--- src/rtl/apb_completer_regfile.sv ---
// APB4 completer with a small byte-strobed register bank, fixed wait states and PSLVERR.
// Register 0 is a read-only ID word; the other registers clear on reset.
module apb_completer_regfile #(
  parameter int unsigned          AddrWidth  = 32,
  parameter int unsigned          DataWidth  = 32,
  parameter int unsigned          NumRegs    = 16,
  parameter int unsigned          WaitStates = 2,
  parameter logic [DataWidth-1:0] IdValue    = 32'hA9B00001
) (
  input  logic                     PCLK,
  input  logic                     reset,
  input  logic                     PSEL,
  input  logic                     PENABLE,
  input  logic                     PWRITE,
  input  logic [AddrWidth-1:0]     PADDR,
  input  logic [DataWidth-1:0]     PWDATA,
  input  logic [DataWidth/8-1:0]   PSTRB,
  output logic                     PREADY,
  output logic [DataWidth-1:0]     PRDATA,
  output logic                     PSLVERR
);

  localparam int unsigned StrbWidth = DataWidth / 8;
  localparam int unsigned IdxWidth  = (NumRegs > 1) ? $clog2(NumRegs) : 1;
  localparam int unsigned CntWidth  = (WaitStates > 0) ? $clog2(WaitStates + 1) : 1;

  typedef enum logic [0:0] {StIdle, StAccess} state_e;

  state_e                state_q, state_d;
  logic [CntWidth-1:0]   cnt_q, cnt_d;
  logic [DataWidth-1:0]  regs_q [NumRegs];

  logic [AddrWidth-1:0]  idx_full;
  logic [IdxWidth-1:0]   idx;
  logic                  misaligned;
  logic                  out_of_range;
  logic                  err;
  logic                  wr_en;
  logic                  rd_en;
  logic [DataWidth-1:0]  rd_word;

  // Address decode
  assign idx_full     = PADDR / AddrWidth'(StrbWidth);
  assign misaligned   = (PADDR % AddrWidth'(StrbWidth)) != '0;
  assign out_of_range = idx_full >= AddrWidth'(NumRegs);
  assign idx          = idx_full[IdxWidth-1:0];
  assign err          = misaligned | out_of_range | (PWRITE & (idx_full == '0));

  assign PREADY  = (state_q == StAccess) & PSEL & PENABLE & (cnt_q == '0);
  assign PSLVERR = PREADY & err;
  assign wr_en   = PREADY & PWRITE & ~err;
  assign rd_en   = PREADY & ~PWRITE & ~err;

  assign rd_word = (idx == '0) ? IdValue : regs_q[idx];
  assign PRDATA  = rd_en ? rd_word : '0;

  always_comb begin
    state_d = state_q;
    cnt_d   = cnt_q;
    unique case (state_q)
      StIdle: begin
        // PSEL & PENABLE without a setup phase is ignored here.
        if (PSEL && !PENABLE) begin
          state_d = StAccess;
          cnt_d   = CntWidth'(WaitStates);
        end
      end
      StAccess: begin
        if (!PSEL) begin
          state_d = StIdle;
        end else if (!PENABLE) begin
          // A fresh setup phase restarts the wait count.
          cnt_d = CntWidth'(WaitStates);
        end else if (cnt_q != '0) begin
          cnt_d = cnt_q - CntWidth'(1);
        end else begin
          state_d = StIdle;
        end
      end
      default: state_d = StIdle;
    endcase
  end

  always_ff @(posedge PCLK) begin
    if (reset) begin
      state_q <= StIdle;
      cnt_q   <= '0;
    end else begin
      state_q <= state_d;
      cnt_q   <= cnt_d;
    end
  end

  always_ff @(posedge PCLK) begin
    if (reset) begin
      for (int r = 0; r < NumRegs; r++) begin
        regs_q[r] <= '0;
      end
    end else if (wr_en) begin
      for (int b = 0; b < StrbWidth; b++) begin
        if (PSTRB[b]) begin
          regs_q[idx][8*b +: 8] <= PWDATA[8*b +: 8];
        end
      end
    end
  end

endmodule

--- config.mk ---
export PLATFORM = asap7
export DESIGN_NAME = apb_completer_regfile
export DESIGN_NICKNAME = d
export VERILOG_FILES = /design/src/rtl/apb_completer_regfile.sv
export SDC_FILE = /design/constraint.sdc
export NUM_CORES = 1
export LEC_CHECK = 0
export ABC_AREA = 1
export ABC_CLOCK_PERIOD_IN_PS = 330
export BUFFER_PORTS_ARGS = -buffer_cell BUFx2_ASAP7_75t_R
export CORE_AREA = 1 1 27.3 32.8
export CORNER = BC
export DETAILED_ROUTE_END_ITERATION = 16
export DIE_AREA = 0 0 28.3 33.8
export PLACE_DENSITY = 0.72
export SYNTH_ARGS = -nofsm -noshare
export SYNTH_HDL_FRONTEND = slang
export SYNTH_SLANG_ARGS = --single-unit
--- constraint.sdc ---
# times in ps, capacitances in fF
create_clock -name PCLK -period 330 [get_ports PCLK]
set_clock_uncertainty 5 [all_clocks]
set_input_delay 66 -clock PCLK [delete_from_list [all_inputs] [get_ports PCLK]]
set_output_delay 66 -clock PCLK [all_outputs]
set_load 3 [all_outputs]
Word level (Yosys, flattened, before mapping). Memories as Yosys holds them, arrays and structs flattened. Index checks and enable logic that the tools add are counted.

Bits in registers: 3. Memory bits (writable): 512. Input port bits: 73. Output and inout port bits: 34. Logic and storage cells: 64. Memories: 1.

Memory list: regs_q (depth 16, bits a word 32, read ports 1, clocked after memory_dff 0, write ports 16, line 31) `logic [DataWidth-1:0] regs_q [NumRegs];`.

$add $sub $neg: 1. Magnitude comparators: 1. Equality and inequality tests: 3. Mux-type cells: 33. Bitwise logic cells: 14. Reductions and logical operators: 9.

Operators by type and width (count): $mux W32 (3); $logic_not A32 Y1 (1); $reduce_bool A32 Y1 (1); $reduce_or A32 Y1 (1); $ge A30 B5 Y1 const B (1); $mux W1 (22); $and A1 B1 Y1 (9); $mux W2 (4); $mux W4 (2); $logic_not A4 Y1 (1); $ne A2 B2 Y1 const B (2); $pmux W2 S2 (1); $ne A3 B2 Y1 const B (1); $not A1 Y1 (3); $reduce_and A3 Y1 (1); $logic_not A2 Y1 (1); $or A1 B1 Y1 (2); $pmux W1 S2 (1); $reduce_bool A2 Y1 (1); $sub A2 B1 Y2 const B (1); $logic_and A1 B1 Y1 (1); $logic_not A1 Y1 (1).

Depth between registers and ports, before layout. Gate-level depths: netlist (run 1).

Word-level depth: 10. Mapped depth: 11. Gate-level depth less buffers: 9.

Least setup slack after synthesis (run 1). Ideal clock, no wire load.

Path kind: input port to output port. From: in PADDR[3]. To: out PRDATA[11]. Data arrival time: 250.1 ps. Required time: 259.0 ps. Path slack: 8.9 ps. Stages on the path: 10. Path buffers: 2. Cell sequence: BUFx6f > NOR2x2 > NAND2x2 > AOI21x1 > NOR3x2 > NAND3x2 > NOR2x2 > INVx2 > BUFx6f > AOI21x1.

Word-level cells in the longest chain between the ends: 6. Elaborated cells on any way between the ends: 11. Those cells by class: order compare: 1; mux: 2; bitwise: 5; reduce/logical: 2; memory: 1.

Ends and longest elaborated chain: start: declaration (line 15) `input logic [AddrWidth-1:0] PADDR,`; $ge A30 B5 Y1 or $logic_not A32 Y1 (tied branches) (line 45, 47); $or A1 B1 Y1 or $and A1 B1 Y1 (tied branches) (line 47) `assign err = misaligned | out_of_range | (PWRITE & (idx_full == '0));`; $or A1 B1 Y1 (line 47); $not A1 Y1 (line 52) `assign rd_en = PREADY & ~PWRITE & ~err;`; $and A1 B1 Y1 (line 52); $mux W32 (*) (line 55) `assign PRDATA = rd_en ? rd_word : '0;`; end: declaration (line 19) `output logic [DataWidth-1:0] PRDATA,`.

Mark *: on every way between the ends. The rest lies on a longest branch, timed or not.

Final worst setup path (run 1).
From: in PADDR[2]. To: out PRDATA[2].

Same word-level chain as after synthesis.

==> results of run 1 <==
## logic make-up after synthesis
kind of cell / synth area share [%]
AND/OR/NAND/NOR: 25.1
flip-flops: 38.1
buffers and inverters: 6.76
AO/OA/AOI/OAI: 30.1
## worst max path at each step
stage                  start          to  slack (ps)  depth (start not counted)
global placement    PADDR[3]  PRDATA[27]        -0.4                         10
detailed placement  PADDR[3]  PRDATA[27]           1                         10
floorplan           PADDR[3]  PRDATA[11]           9                         10
finish              PADDR[2]   PRDATA[2]          -7                          9
CTS                 PADDR[2]   PRDATA[1]        0.07                         10
global route        cnt_q[0]   PRDATA[4]          -8                          8
## layout make-up
cell class / count / share of cell area, %
Sequential cell: 483 / 35.7
Inverter: 59 / 0.713
Tap cell: 293 / 2.17
Timing Repair Buffer: 254 / 6.67
Clock buffer: 35 / 2.49
Timing Repair inverter: 2 / 0.0296
Clock inverter: 10 / 0.218
Multi-Input combinational cell: 1560 / 52.0
## synthesized netlist by cell type, types with 31 or more instances
| cell | count |
|---|---|
| NAND2x1 | 31 |
| NAND3x1 | 480 |
| OA22x2 | 128 |
| BUFx3 | 33 |
| DFFHQNx1 | 483 |
| OAI22x1 | 86 |
| OA21x2 | 36 |
| INVx1 | 58 |
| OAI21x1 | 575 |
| BUFx6f | 34 |
| AO21x1 | 73 |
| BUFx2 | 151 |
| NOR2x1 | 64 |
## sequential cells by signal (all words and copies together), names as in the netlist
signal,flops
state_q,1
cnt_q,2
regs_q,480
## layer usage
layer,track usage (%),part of all wire [%]
M2,26.1,36
M3,23.7,51
M4,1.92,10
M5,1.97,2.0
M6,0,0.033
M7,0,0
## report_power, final
part           switching, mW  internal (mW)
logic                  0.284         0.0663
clock network          0.808          0.861
registers           0.000359           2.20
total                   1.09           3.13
## critical path, delay by kind of cell
| kind | cells | cell delay [ps] |
|---|---|---|
| buf+inv | 4 | 74 |
| simple gates | 3 | 64 |
| compound gates | 2 | 40 |
## repair_timing
item	4_1_cts	5_1_grt
hold buffers	2	0
gates cloned	0	4
setup buffers	4	3
endpoints found under the setup margin	31	31
pin swaps	5	11
hold endpoints to repair	1	0
gates resized for setup	20	31
## per-stage QoR
| stage | hold slack [ps] | instances | worst slack, ps | total power, mW | area [um2] |
|---|---|---|---|---|---|
| finish | 11.7 | 2696 | -6.73 | 4.22 | 395 |
| global placement | 29.2 | 2639 | -0.404 | 2.62 | 381 |
| detailed placement | 29.6 | 2639 | 1.25 | 2.62 | 381 |
| CTS | 6.63 | 2690 | 0.0685 | 4.22 | 393 |
| global route | 9.66 | 2696 | -8.29 | 4.28 | 395 |
| floorplan | 28.5 | 2351 | 8.92 | 2.54 | 370 |
## cells in the final DEF (no fill, tap or decap), types with 2 or more instances in the layout
cell type,instances
BUFx12,4
OR3x1,2
AO221x1,3
BUFx24,6
INVx5,3
DFFHQNx1,483
AND2x4,2
BUFx12f,3
INVx1,50
OAI22x1,86
NOR2x2,21
AOI21x1,23
NOR2x1,49
INVx2,6
AND2x2,22
NAND2x1,31
BUFx6f,61
OA22x2,128
BUFx16f,22
INVx4,2
NAND3x2,6
BUFx4f,3
AND4x1,13
AND3x1,7
BUFx2,96
OAI21x1,575
BUFx3,91
INVx3,9
AO21x1,73
NAND3x1,480
OA21x2,36
BUFx8,3
==> results.yml, run 1 <==
outcome:
  status: "complete, but fails checks"
  violations: "setup timing"
clock_network:
  clock-sinks: 483
  clkTransAtPathRegs_ps: 17
  cts_root_buf: "BUFx8"
  cts_tree: "built"
  cts_inserted_buffers: 25
  worstSkewPairLatency_ps: 78
  cts.path.max_buffers: 3
  htreeDepth: 1
route:
  wl_um: 9110
  dr_wl_m4_um: 942
  drtIter0Drc: 482
  dr_total_vias: 24100
  wire_per_inst_um: 3.38
  drc_errors: 0
  firstDrtPassIters: 6
  antenna_left: 0
  viasPerCell: 8.93
  m3_length_um: 4690
  routedLengthm2_um: 3290
global_routing:
  grt_pass1_wl_um: 13300
  grt_overflow_total: 0
  grt_max_degree: 51
  grt_pass1_vias: 21900
  gr-usage-all-layers_pct: 11.1
synth:
  yosys.area.top_type: "DFFHQNx1"
  yosysWarnings: 1
  synth-async-reset-ratio_pct: 0
  postSynthCellCount: 2351
  synth_seq_cells: 483
  synth_cell_types: 28
  syn-cell-area_um2: 370
  synth.area.top_cells: "DFFHQNx1, NAND3x1, OAI21x1"
  yosys_most_used_dff: "DFFHQNx1"
  synth_nets: 2424
  synth_area_per_cell_um2: 0.157
  yosysTopAreaCellShare_pct: 38.1
  synth-seq-area-share_pct: 38.1
die:
  io_pins: 107
  die-area_um2: 957
  core_um2: 829
  initial_core_util_pct: 44.6
  die_y_um: 33.8
  die_width_um: 28.3
  rows: 117
sta:
  relSlewSlack_pct: 59.2
  setup_viol: 4
  final-hold-violation-count: 0
  max_freq_mhz: 2970
  timing.final.crit_share_pct: 102
  rsz0062_at_grt: "yes"
  min_period_ps: 337
  fin_tns_setup_ps: -16.7
  worstMarginPinSlew_ps: 131
  fin_ws_ps: -6.73
  final_max_slew_viol_count: 0
flow_run:
  maxCapViolCount: 0
place:
  port_buffers: 106
  place_congestion: 0.600
  dpl.hpwl_um: 6310
power:
  peakVddDrop_mv: 5.31
  leakage_nw: 247
  power_density_nw_per_um2: 10700
critical_path:
  path_max_fanout: 30
  critPathLaunchType: "primary input"
  reg2reg_from: "cnt_q[0]"
  r2r_slack_ps: 54
  slowest_stage: "AND4x1"
  crit_chain: "BUFx2 > AND2x2 > INVx3 > BUFx12f > OA22x2 > AO21x1 > AND4x1 > NOR2x2 > BUFx6f"
  max_stage_delay_ps: 28
  r2r_cells: 9
  cp.required_ps: 259
  end_kind: "output port"
  crit_arrival_ps: 266
  r2r-end: "regs_q[5][18]"
  path_class: "in2out"
worst_hold_path:
  hold_path.class: "in2reg"
  hold_depth: 4
  hold_start: "reset"
  min_to: "cnt_q[1]"
layout:
  insertedDiodeCount: 0
  multi_input_area_um2: 205
  layout.nets: 2458
  drive_gt1_share_pct: 22.0
  regArea_um2: 141
  syn2layout_area_growth_pct: 6.62
  fin_util_pct: 47.6
  fillers: 3757
Power figures use the tool's default switching activity.
==> run 2, diff against run 1 <==
--- a/config.mk
+++ b/config.mk
@@ -6,7 +6,7 @@
 export NUM_CORES = 1
 export LEC_CHECK = 0
 export ABC_AREA = 1
-export ABC_CLOCK_PERIOD_IN_PS = 330
+export ABC_CLOCK_PERIOD_IN_PS = 425
 export BUFFER_PORTS_ARGS = -buffer_cell BUFx2_ASAP7_75t_R
 export CORE_AREA = 1 1 27.3 32.8
 export CORNER = BC
==> constraint.sdc (replaced) <==
# times in ps, capacitances in fF
create_clock -name PCLK -period 425 [get_ports PCLK]
set_clock_uncertainty 5 [all_clocks]
set_input_delay 85 -clock PCLK [delete_from_list [all_inputs] [get_ports PCLK]]
set_output_delay 85 -clock PCLK [all_outputs]
set_load 3 [all_outputs]
==> run 2 against run 1 <==
Net effect: die area did not move; critical path depth is the same; power down 25%; sequential share of layout area is 1.0 points higher; non-clock buffer count down 66; cell area decreased by 2.8%; the run now ends clean; sequential power is 22% lower; largest power group unchanged; wire length fell by 1.6%; first-iteration DRC count shrank 24%; utilization fell by 1.3 points; worst hold slack better by 1.9 ps; clock power shrank 27%.
==> results.yml, run 2 (synthesis gave the netlist of run 1 again) <==
critical_path:
  path_max_fanout: 12
  crit_chain: "BUFx2 > NOR2x2 > BUFx3 > NAND2x1 > BUFx3 > OA22x2 > AND3x1 > AOI21x1 > BUFx2"
  critPathLaunchType: "primary input"
  slowest_stage: "NAND2x1"
  max_stage_delay_ps: 62
  cp_num_buf_inv: 4
  critPathTopFamily: "simple AND/OR/NAND/NOR gates"
  cp.required_ps: 335
  end_kind: "output port"
  path_class: "in2out"
  crit_arrival_ps: 313
die:
  initial_core_util_pct: 44.6
  die-area_um2: 957
  die_y_um: 33.8
  die_width_um: 28.3
  core_um2: 829
  io_pins: 107
  rows: 117
power:
  p_clk_share_pct: 38.2
  p_switching_mw: 0.820
  combPwrFrac_pct: 8.1
  p_int_mw: 2.37
  p_seq_share_pct: 53.7
  peakVddDrop_mv: 4.50
  switching_share_pct: 25.7
  leakage_nw: 233
  power_density_nw_per_um2: 8300
layout:
  largestRegisters: "regs_q (480), cnt_q (2), state_q (1)"
  insertedDiodeCount: 0
  layout.nets: 2390
  layout_common_cells: "OAI21x1, DFFHQNx1, NAND3x1"
  fillers: 3721
  largest-register: "regs_q"
  syn2layout_area_growth_pct: 3.67
  layout_commonest_cell: "OAI21x1"
  drive_gt1_share_pct: 19.0
  largest_register_ffs: 480
place:
  pre_cts_ws_ps: 28.6
  dpl.hpwl_um: 6050
  place_congestion: 0.588
  port_buffers: 106
route:
  top_layer_used: "M5"
  drc_errors: 0
  dr_wl_m4_um: 924
  wire_per_inst_um: 3.41
  drtIter0Drc: 366
  antenna_left: 0
  routedLengthm2_um: 3210
  dr_total_vias: 23700
  m3_length_um: 4630
  viasPerCell: 9.01
  firstDrtPassIters: 6
  wl_um: 8960
clock_network:
  clkTransAtPathRegs_ps: 15
  worstSkewPairLatency_ps: 73
  clock-sinks: 483
  cts_tree: "built"
  cts_hold_buf: 0
  htreeDepth: 1
  ctsResizeCount: 0
  cts_inserted_buffers: 25
  cts_setup_buffers: 0
  cts_root_buf: "BUFx8"
  cts.path.max_buffers: 3
sta:
  relSlewSlack_pct: 55.2
  setup_viol: 0
  final-hold-violation-count: 0
  timing.final.crit_share_pct: 94.9
  final_max_slew_viol_count: 0
  fin_tns_setup_ps: 0
  fin_ws_ps: 21.6
  max_freq_mhz: 2480
  min_period_ps: 403
  rsz0062_at_grt: "no"
  worstMarginPinSlew_ps: 143
global_routing:
  grt_max_degree: 49
  grt_pass1_vias: 21400
  grt_overflow_total: 0
  grt_pass1_wl_um: 13100
  gr-usage-all-layers_pct: 11.0
worst_hold_path:
  hold_path.class: "in2reg"
flow_run:
  maxCapViolCount: 0
outcome:
  status: "completed"
[run 2: changes by cell type in the layout (fill, tap and decap cells not counted), sizes merged]
cell  previous run  this run
BUF            289       227
INV             71        63
[run 2: area by class of cell]
class                   count  area, um2  share of cell area [%]
multi-input cells        1560        204                    53.3
flip-flops and latches    483        141                    36.7
repair buffers            188       17.4                    4.52
clock buffers              39       9.43                    2.46
well taps                 293       8.54                    2.23
inverters                  59       2.71                   0.707
clock inverters             4      0.321                  0.0836
[run 2: layer usage]
layer  track usage (%)  vias to the layer above
M7                   0                        -
M5                1.84                        0
M6                   0                        0
M2                25.6                    13600
M1                   -                     8351
M4                2.17                      162
M3                23.5                     1550
[run 2: path summary, 6_finish.rpt]
path	start	end	slack, ps	cells after the start
max reg2reg	cnt_q[0]	regs_q[13][30]	113	8
min	reset	cnt_q[1]	14	2
max	PADDR[4]	PRDATA[29]	22	9
min reg2reg	regs_q[3][21]	regs_q[3][21]	30	1
[run 2: metrics by stage]
step | std cells | power, mW | util, % | instance area, um2 | hold WS, ps
final | 2626 | 3.19 | 46.3 | 384 | 13.7
after global routing | 2626 | 3.23 | 46.3 | 384 | 9.32
after CTS | 2626 | 3.19 | 46.3 | 384 | 7.52
after detailed placement | 2583 | 2.02 | 45.1 | 374 | 29.5
after global placement | 2583 | 2.02 | 45.1 | 374 | 29.2
after floorplan | 2351 | 1.97 | - | 370 | 28.5
[run 2: power groups by stage]
stage / clock network (mW) / logic (mW) / registers, mW
4_1_cts: 1.22 / 0.254 / 1.71
3_5_place_dp: 0 / 0.254 / 1.77
3_3_place_gp: 0 / 0.252 / 1.77
2_1_floorplan: 0 / 0.203 / 1.77
5_1_grt: 1.26 / 0.262 / 1.71
6_report: 1.22 / 0.257 / 1.71
[run 2: worst register-to-register path, stage by stage (launching register included)]
cell and delay [ps]:
DFFHQNx1 46, AND2x2 23, AND3x1 24, AND2x4 28, NAND3x2 33, NOR2x2 58
BUFx6f 51, NAND3x1 27, OAI21x1 12
==> run 3, diff against run 2 <==
--- a/config.mk
+++ b/config.mk
@@ -6,13 +6,14 @@
 export NUM_CORES = 1
 export LEC_CHECK = 0
 export ABC_AREA = 1
-export ABC_CLOCK_PERIOD_IN_PS = 425
+export ABC_CLOCK_PERIOD_IN_PS = 500
 export BUFFER_PORTS_ARGS = -buffer_cell BUFx2_ASAP7_75t_R
 export CORE_AREA = 1 1 27.3 32.8
 export CORNER = BC
 export DETAILED_ROUTE_END_ITERATION = 16
 export DIE_AREA = 0 0 28.3 33.8
 export PLACE_DENSITY = 0.72
+export REMOVE_ABC_BUFFERS = 1
 export SYNTH_ARGS = -nofsm -noshare
 export SYNTH_HDL_FRONTEND = slang
 export SYNTH_SLANG_ARGS = --single-unit
==> constraint.sdc (replaced) <==
# times in ps, capacitances in fF
create_clock -name PCLK -period 500 [get_ports PCLK]
set_clock_uncertainty 5 [all_clocks]
set_input_delay 100 -clock PCLK [delete_from_list [all_inputs] [get_ports PCLK]]
set_output_delay 100 -clock PCLK [all_outputs]
set_load 3 [all_outputs]
==> run 3 against run 2 <==
Net effect: die area unchanged; register-to-register slack gained 49 ps; non-clock buffer count fell by 16; final cell count fell by 0.57%; cell area shrank 0.30%; power decreased by 13%; clock power decreased by 9.8%; clock-buffer cell count is the same; worst setup slack improved by 11 ps; critical path type unchanged; highest routed layer is now M7.
==> results.yml, run 3 (synthesis gave the netlist of run 1 again) <==
outcome:
  status: "completed"
critical_path:
  crit_arrival_ps: 362
  cp.required_ps: 395
  critPathLaunchType: "primary input"
  end_kind: "output port"
  path_class: "in2out"
  crit_chain: "BUFx2 > AND2x2 > INVx3 > BUFx24 > OA22x2 > AO21x1 > AND4x1 > NOR2x1 > BUFx2"
  max_stage_delay_ps: 41
  path_max_fanout: 45
  cp_common_cell: "BUFx2"
  slowest_stage: "AND2x2"
  cp_num_buf_inv: 4
  critPathTopFamily: "buffers and inverters"
clock_network:
  htreeDepth: 1
  cts_tree: "built"
  cts_inserted_buffers: 25
  ctsResizeCount: 0
  cts_hold_buf: 0
  cts_root_buf: "BUFx8"
  clkTransAtPathRegs_ps: 14
  cts.path.max_buffers: 3
  worstSkewPairLatency_ps: 77
  cts_setup_buffers: 0
  clock-sinks: 483
global_routing:
  grt_max_degree: 51
  grt_pass1_wl_um: 13400
  gr-usage-all-layers_pct: 11.2
  grt_overflow_total: 0
  grt_pass1_vias: 21600
sta:
  fin_tns_setup_ps: 0
  max_freq_mhz: 2140
  timing.final.crit_share_pct: 93.5
  fin_ws_ps: 32.6
  whs_ps: 24.4
  rsz0062_at_grt: "no"
  relSlewSlack_pct: 45.6
  setup_viol: 0
  min_period_ps: 467
  final-hold-violation-count: 0
  worstMarginPinSlew_ps: 174
  final_max_slew_viol_count: 0
layout:
  stdcell_area_um2: 382
  largestRegisters: "regs_q (480), cnt_q (2), state_q (1)"
  layout_common_cells: "OAI21x1, DFFHQNx1, NAND3x1"
  insertedDiodeCount: 0
  fin_cells: 2611
  largest-register: "regs_q"
  fin_util_pct: 46.1
  syn2layout_area_growth_pct: 3.36
  drive_gt1_share_pct: 18.5
  largest_register_ffs: 480
  layout.nets: 2374
  layout_commonest_cell: "OAI21x1"
route:
  firstDrtPassIters: 4
  wire_per_inst_um: 3.51
  dr_total_vias: 23700
  dr_wl_m4_um: 893
  m3_length_um: 4730
  viasPerCell: 9.08
  drtIter0Drc: 592
  wl_um: 9160
  drc_errors: 0
  antenna_left: 0
  routedLengthm2_um: 3230
place:
  port_buffers: 106
  pre_cts_ws_ps: 42.5
  dpl.hpwl_um: 6060
  post-place-cells: 2567
  place_congestion: 0.580
  place_area_um2: 372
power:
  p_total_mw: 2.77
  power_density_nw_per_um2: 7230
  leakage_nw: 230
  peakVddDrop_mv: 2.85
die:
  initial_core_util_pct: 44.6
  die-area_um2: 957
  core_um2: 829
  die_width_um: 28.3
  io_pins: 107
  die_y_um: 33.8
  rows: 117
flow_run:
  maxCapViolCount: 0
worst_hold_path:
  hold_path.class: "in2reg"
run 3: cell count changes in the layout (fill, tap and decap cells not counted):
cell,previous run,this run
BUFx12,1,2
BUFx2,111,110
BUFx24,1,3
BUFx3,40,45
BUFx4f,7,6
BUFx6f,42,20
CKINVDCx14,0,1
CKINVDCx5p33,0,1
INVx3,6,5
INVx5,1,0
INVx8,0,1
run 3: worst paths after layout:
path                                     start              to  slack, ps  depth (start not counted)
worst min register to register  regs_q[11][21]  regs_q[11][21]         30                          1
worst max register to register        cnt_q[0]   regs_q[10][7]        162                          8
worst max-delay path                  PADDR[3]      PRDATA[15]         33                          9
worst min-delay path                     reset        cnt_q[1]         24                          2
run 3: report_power, final:
part / internal [mW] / switching (mW) / leakage [nW]
Combinational: 0.0319 / 0.184 / 140
Clock: 0.562 / 0.534 / 10.3
Sequential: 1.45 / 0.000276 / 79.7
run 3: final cells by class:
cell class | count | area (um2)
Fill cell | 3801 | 447
Multi-Input combinational cell | 1560 | 204
Sequential cell | 483 | 141
Timing Repair Buffer | 172 | 15.0
Clock buffer | 39 | 9.91
Tap cell | 293 | 8.54
Inverter | 59 | 2.71
Clock inverter | 5 | 1.02
run 3: per-layer routing:
| layer | global-route usage (%) | part of all wire (%) | vias to the layer above |
|---|---|---|---|
| M4 | 2.04 | 9.8 | 179 |
| M3 | 24.2 | 52 | 1523 |
| M1 | - | - | 8321 |
| M5 | 2.44 | 3.1 | 4 |
| M2 | 25.5 | 35 | 13700 |
| M7 | 0.156 | 0.16 | - |
| M6 | 0 | 0 | 2 |
